--- src/rtl/seq_divider_32.sv ---
// Multi-cycle unsigned restoring divider: one quotient bit per clock through a
// single WIDTH+1-bit trial subtractor, with a start/busy/done handshake.
module seq_divider_32 #(
    parameter int WIDTH = 32
) (
    input  logic             clk,
    input  logic             rst_n,
    input  logic             start,
    input  logic [WIDTH-1:0] A,
    input  logic [WIDTH-1:0] B,
    output logic [WIDTH-1:0] Q,
    output logic [WIDTH-1:0] R,
    output logic             busy,
    output logic             done,
    output logic             DivZero
);

    localparam int CW = $clog2(WIDTH + 1);
    localparam logic [CW-1:0] CNT_INIT = CW'(WIDTH);

    typedef enum logic [1:0] {IDLE, RUN, DONE} state_t;

    state_t           state_q, state_d;
    logic [WIDTH-1:0] sreg_q, sreg_d;
    logic [WIDTH-1:0] rem_q, rem_d;
    logic [WIDTH-1:0] dvs_q, dvs_d;
    logic [CW-1:0]    cnt_q, cnt_d;
    logic [WIDTH-1:0] q_q, q_d;
    logic [WIDTH-1:0] r_q, r_d;
    logic             dz_q, dz_d;
    logic             busy_q, busy_d;
    logic             done_q, done_d;

    logic [WIDTH:0]   shifted;
    logic [WIDTH:0]   diff;
    logic             carry;
    logic             take;

    assign shifted = {rem_q, sreg_q[WIDTH-1]};
    assign {carry, diff} = {1'b0, shifted} + {1'b0, ~{1'b0, dvs_q}} + {{(WIDTH+1){1'b0}}, 1'b1};
    // diff[WIDTH] is always 0 when carry is set, so this equals carry alone.
    assign take = carry & ~diff[WIDTH];

    always_comb begin
        state_d = state_q;
        sreg_d  = sreg_q;
        rem_d   = rem_q;
        dvs_d   = dvs_q;
        cnt_d   = cnt_q;
        q_d     = q_q;
        r_d     = r_q;
        dz_d    = dz_q;
        busy_d  = 1'b0;
        done_d  = 1'b0;

        case (state_q)
            IDLE: begin
                if (start) begin
                    if (B != '0) begin
                        sreg_d  = A;
                        dvs_d   = B;
                        rem_d   = '0;
                        cnt_d   = CNT_INIT;
                        busy_d  = 1'b1;
                        state_d = RUN;
                    end else begin
                        q_d     = '1;
                        r_d     = A;
                        dz_d    = 1'b1;
                        done_d  = 1'b1;
                        state_d = DONE;
                    end
                end
            end
            RUN: begin
                rem_d  = take ? diff[WIDTH-1:0] : shifted[WIDTH-1:0];
                sreg_d = {sreg_q[WIDTH-2:0], take};
                cnt_d  = cnt_q - CW'(1);
                if (cnt_d == '0) begin
                    q_d     = sreg_d;
                    r_d     = rem_d;
                    dz_d    = 1'b0;
                    done_d  = 1'b1;
                    state_d = DONE;
                end else begin
                    busy_d  = 1'b1;
                end
            end
            DONE: begin
                state_d = IDLE;
            end
            default: begin
                state_d = IDLE;
            end
        endcase
    end

    always_ff @(posedge clk or negedge rst_n) begin
        if (!rst_n) begin
            state_q <= IDLE;
            sreg_q  <= '0;
            rem_q   <= '0;
            dvs_q   <= '0;
            cnt_q   <= '0;
            q_q     <= '0;
            r_q     <= '0;
            dz_q    <= 1'b0;
            busy_q  <= 1'b0;
            done_q  <= 1'b0;
        end else begin
            state_q <= state_d;
            sreg_q  <= sreg_d;
            rem_q   <= rem_d;
            dvs_q   <= dvs_d;
            cnt_q   <= cnt_d;
            q_q     <= q_d;
            r_q     <= r_d;
            dz_q    <= dz_d;
            busy_q  <= busy_d;
            done_q  <= done_d;
        end
    end

    assign Q       = q_q;
    assign R       = r_q;
    assign DivZero = dz_q;
    assign busy    = busy_q;
    assign done    = done_q;

endmodule

--- config.mk ---
export PLATFORM = ihp-sg13g2
export DESIGN_NAME = seq_divider_32
export DESIGN_NICKNAME = d
export VERILOG_FILES = /design/src/rtl/seq_divider_32.sv
export SDC_FILE = /design/constraint.sdc
export NUM_CORES = 1
export LEC_CHECK = 0
export BUFFER_PORTS_ARGS = -buffer_cell sg13g2_buf_2
export CAP_MARGIN = 20
export CORE_ASPECT_RATIO = 0.6
export CORE_UTILIZATION = 30
export DETAILED_ROUTE_END_ITERATION = 6
export GPL_TIMING_DRIVEN = 0
export HOLD_SLACK_MARGIN = 0.08
export PLACE_DENSITY = 0.43
export SLEW_MARGIN = 40
export SYNTH_ARGS = -nofsm -noshare
export SYNTH_HDL_FRONTEND = slang
export SYNTH_SLANG_ARGS = --single-unit
--- constraint.sdc ---
create_clock -name clk -period 6.4 [get_ports clk]
set_clock_uncertainty 0.05 [all_clocks]
set_input_delay 1.92 -clock clk [delete_from_list [all_inputs] [get_ports clk]]
set_output_delay 1.92 -clock clk [all_outputs]
set_load 0.02 [all_outputs]
# After elaboration in Yosys (flattened, before gate mapping)
# Cells that the tools add are included.
# totals
reg_bits,171
latch_bits,0
mem_bits_rw,0
mem_bits_ro,0
input_bits,67
elab_cells,63
mem_count,0
# classes
n_addsub,3
multipliers,0
n_div,0
magnitude_cmp,0
eq_ne,5
shifts,0
muxes,34
bitwise_logic,3
reduce_logical,8
# op_table
operator,n
2-to-1 mux 32 bit,11
case mux 32 bit (2 select lines),4
adder 33 x 33 -> 34 bit,1
adder 34 x 1 -> 34 bit (second input constant),1
inverter 32 -> 33 bit,1
nonzero test 32 bit,1
2-to-1 mux 6 bit,2
case mux 6 bit (2 select lines),1
2-to-1 mux 1 bit,9
inequality test 2 bit (second input constant),4
zero test 6 bit,1
2-to-1 mux 2 bit,3
case mux 1 bit (2 select lines),3
AND reduction 3 bit,2
subtractor 6 x 1 -> 6 bit (second input constant),1
case mux 2 bit (2 select lines),1
AND reduction 4 bit,1
== test 2 x 1 -> 1 bit (second input constant),1
zero test 2 bit,1
AND reduction 2 bit,1
nonzero test 2 bit,1
bitwise AND 1 bit,1
inverter 1 bit,1

# Longest topological paths before layout
# logic_depth
depth_word,8
ltp_mapped,15

# Worst setup path before layout
# No wires, ideal clock.
# synth_timing
path_kind,input to register
start,in B[25]
end,reg q_q[12] (netlist: Q[12])
setup_ps,128
arrival_ps,3101
required_ps,6222
path_slack_ps,3120
path_stages,10
n_path_buf,2
cell_sequence,nor4_1 nand4_1 nor2_1 and2_1 and2_1 nor2_1 inv_1 buf_1 buf_1 a21oi_1
# synth_between
elab_chain_len,3
# synth_rtl
item,line_no,rtl
"start, declared",10,"input logic [WIDTH-1:0] B,"
nonzero test 32 bit,59,if (B != '0) begin
inequality test 2 bit (no line),-,
AND reduction 4 bit (no line),-,
"end signal, assigned",116,q_q <= q_d;
"end, declared",28,"logic [WIDTH-1:0] q_q, q_d;"
# No other way between the ends.
# A chain may end at the register's enable or synchronous reset.

# Final worst setup path
# layout_timing
start,in B[3]
end,reg q_q[12] (netlist: Q[12])
# Same word-level chain as after synthesis.

==> results.yml <==
sta:
  fin_crit_ns: 4.500
  hold_violations: 0
  setup_viol: 0
  whs_ns: 0.2410
  rsz0062_at_grt: "false"
  max_freq_ghz: 0.2222
  tns_ns: 0
  tightest_slew_ns: 0.5348
  finalMaxSlewViolations: 0
  fanout_violations: 1
  period_share: 0.7031
  slew_headroom: 0.7867
global_route:
  grt_max_degree: 17
  overflow: 0
  grt_pass1_vias: 10200
  grt_pass1_wl_um: 80270
  grt_use_total: 0.09094
  antenna_found_initial: 0
die:
  rows: 50
  start_util: 0.3055
  core_area_um2: 60510
  die_h_um: 227.3
  die_w_um: 355.4
  nWellTaps: 0
  ios: 134
  dieArea_um2: 80780
drt:
  dr.pass1.iters: 5
  drtIter0Drc: 448
  metal4_wirelength_um: 550
  drc: 0
  vias_per_cell: 6.265
  post_drt_wl_per_cell_um: 37.52
  antenna_left: 0
  wl_metal2_um: 24520
  metal3_wirelength_um: 31220
  vias: 9429
  drt_wl_total_um: 56470
clock_network:
  cts_tree: "built"
  clk_pin_slew_worst_paths_ns: 0.02
  clock_latency_ns: 0.30
  cts_buffers: 49
  post-cts-setup-buffers: 0
  htreeDepth: 5
  postCtsHoldBufs: 0
  root_buffer: "buf_16"
  clockBufferDepth: 3
  cts-resized-gates: 0
  cts.sinks: 171
pwr:
  power.switching_w: 0.002446
  p_leak_nw: 2493
  p_per_area_nw_per_um2: 306.1
  switching_share: 0.3529
  combPwrFrac: 0.427
  p_seq_frac: 0.347
  internal_power_w: 0.004483
  p_clk_frac: 0.225
  max-vdd-ir-drop_mv: 9.057
critical_path:
  critPathMostFrequentCell: "buf_1"
  path_max_fanout: 8
  crit_slowest_cell: "nor4_1"
  critPathMaxStageDelay_ns: 0.46
  end_kind: "register"
  crit_type: "in -> reg"
  crit_path_start_kind: "input pin"
  worstPathArrival_ns: 4.61
  path_cells: "buf_2 > nor4_1 > nand4_1 > nor2_1 > and2_1 > and2_1 > nor2_1 > inv_1 > buf_1 > buf_1 > buf_1 > buf_1 > buf_1 > a21oi_1"
  worstPathRequired_ns: 6.51
yosys:
  synth_area_um2: 18480
  ys_seq_elements: 171
  synthCells: 1219
  avgSynthCellArea_um2: 15.16
  synthesis.nets: 1286
  synth_warnings: 1
  ys_seq_area_frac: 0.4532
  yosysTopAreaCellShare: 0.4532
  ys_top_cells_by_area: "dfrbpq_1 45%, o21ai_1 7.3%, a21oi_1 5.6%"
  ys_types: 38
  yosysTopAreaCell: "dfrbpq_1"
job:
  drv_cap: 0
cells_and_area:
  drive_gt1_frac: 0.1588
  final_common_cell: "buf_1"
  antennaDiodeCount: 0
  final_util: 0.3743
  fin_nets: 1563
  final_cells: 1505
  area_delta_synth_final_pct: 22.53
  layout_common_cells: "172 x buf_1, 171 x dfrbpq_1, 148 x o21ai_1"
placement:
  gp_congestion: 0.4792
  port_buffers: 133
  dpl.hpwl_um: 46780
  place_inst: 1445
outcome:
  violations: "fanout limit"
  status: "finished with violations"
hold_path:
  hold_path.class: "reg -> reg"
==> metrics by stage <==
| step | total power [W] | area [um^2] | setup WS, ns |
|---|---|---|---|
| 3_5_place_dp | 0.005383 | 20360 | 1.606 |
| 4_1_cts | 0.006963 | 22650 | 1.917 |
| 5_1_grt | 0.007321 | 22650 | 1.700 |
| 6_report | 0.006931 | 22650 | 1.900 |
| 2_1_floorplan | 0.004373 | 18480 | 3.120 |
| 3_3_place_gp | 0.005290 | 19690 | 1.773 |
==> cell usage after synthesis, drive strengths merged <==
library cell	number
nand3	41
nand4	13
nand3b	5
and4	4
and2	36
nor2b	66
o21ai	148
nand2b	49
nor3	45
nor4	22
or3	2
and3	9
xor2	9
a22oi	13
inv	46
nand2	108
a21oi	116
buf	105
or2	8
a21o	10
xnor2	54
dfrbpq	171
a221oi	21
nor2	93
mux2	18
or4	7
==> logic make-up (layout without fill, tap and decap cells) <==
| kind of cell | count (synthesis) | count (layout) | share of synthesized area |
|---|---|---|---|
| simple gates | 508 | 508 | 0.2503 |
| compound gates | 308 | 308 | 0.1612 |
| flops | 171 | 171 | 0.4532 |
| buf+inv | 151 | 437 | 0.06813 |
| xor+xnor | 63 | 63 | 0.04948 |
| mux | 18 | 18 | 0.01767 |
==> routing by layer <==
metal   GRT usage  vias up  share of wire
Metal1          -     4883              -
Metal2     0.1748     4424           0.43
Metal3     0.1851      114           0.55
Metal4          0        8         0.0097
Metal5  0.0007607        -         0.0032
==> sequential cells by signal (all words and copies together), names as in the netlist <==
signal / cells
Q: 32
R: 32
dvs_q: 32
rem_q: 32
sreg_q: 32
cnt_q: 6
state_q: 2
DivZero: 1
busy: 1
done: 1
==> cell type report <==
cell class                      count  area (um^2)
Buffer                            105         1007
Multi-Input combinational cell    897         8847
Clock inverter                     11        59.88
Timing Repair Buffer              226         1882
Sequential cell                   171         8377
Inverter                           46        252.2
Clock buffer                       49         2223
Fill cell                        3922        37860
==> critical path, delay by kind of cell <==
kind | cells | cell delay, ns
AO/OA/AOI/OAI | 1 | 0.10
buffers and inverters | 7 | 1.23
AND/OR/NAND/NOR | 6 | 1.36
==> final timing paths <==
kind                                 start          to  slack [ns]  cells after the start
worst max-delay path                  B[3]       Q[12]        1.90                     14
worst min-delay path            sreg_q[14]  sreg_q[15]        0.24                      2
worst max register to register    rem_q[5]   rem_q[20]        3.07                     17
worst min register to register  sreg_q[14]  sreg_q[15]        0.24                      2
max in group asynchronous            rst_n       Q[29]        3.38                      5
min in group asynchronous            rst_n  sreg_q[25]        2.31                      3
==> power groups by stage <==
stage	logic (W)	clock network, W	registers (W)
after floorplan	0.00191	0	0.00246
after global placement	0.00286	0	0.00243
after detailed placement	0.00296	0	0.00242
after CTS	0.00298	0.00157	0.00241
after global routing	0.00325	0.00162	0.00245
final	0.00296	0.00156	0.00241
Power figures use the tool's default switching activity.
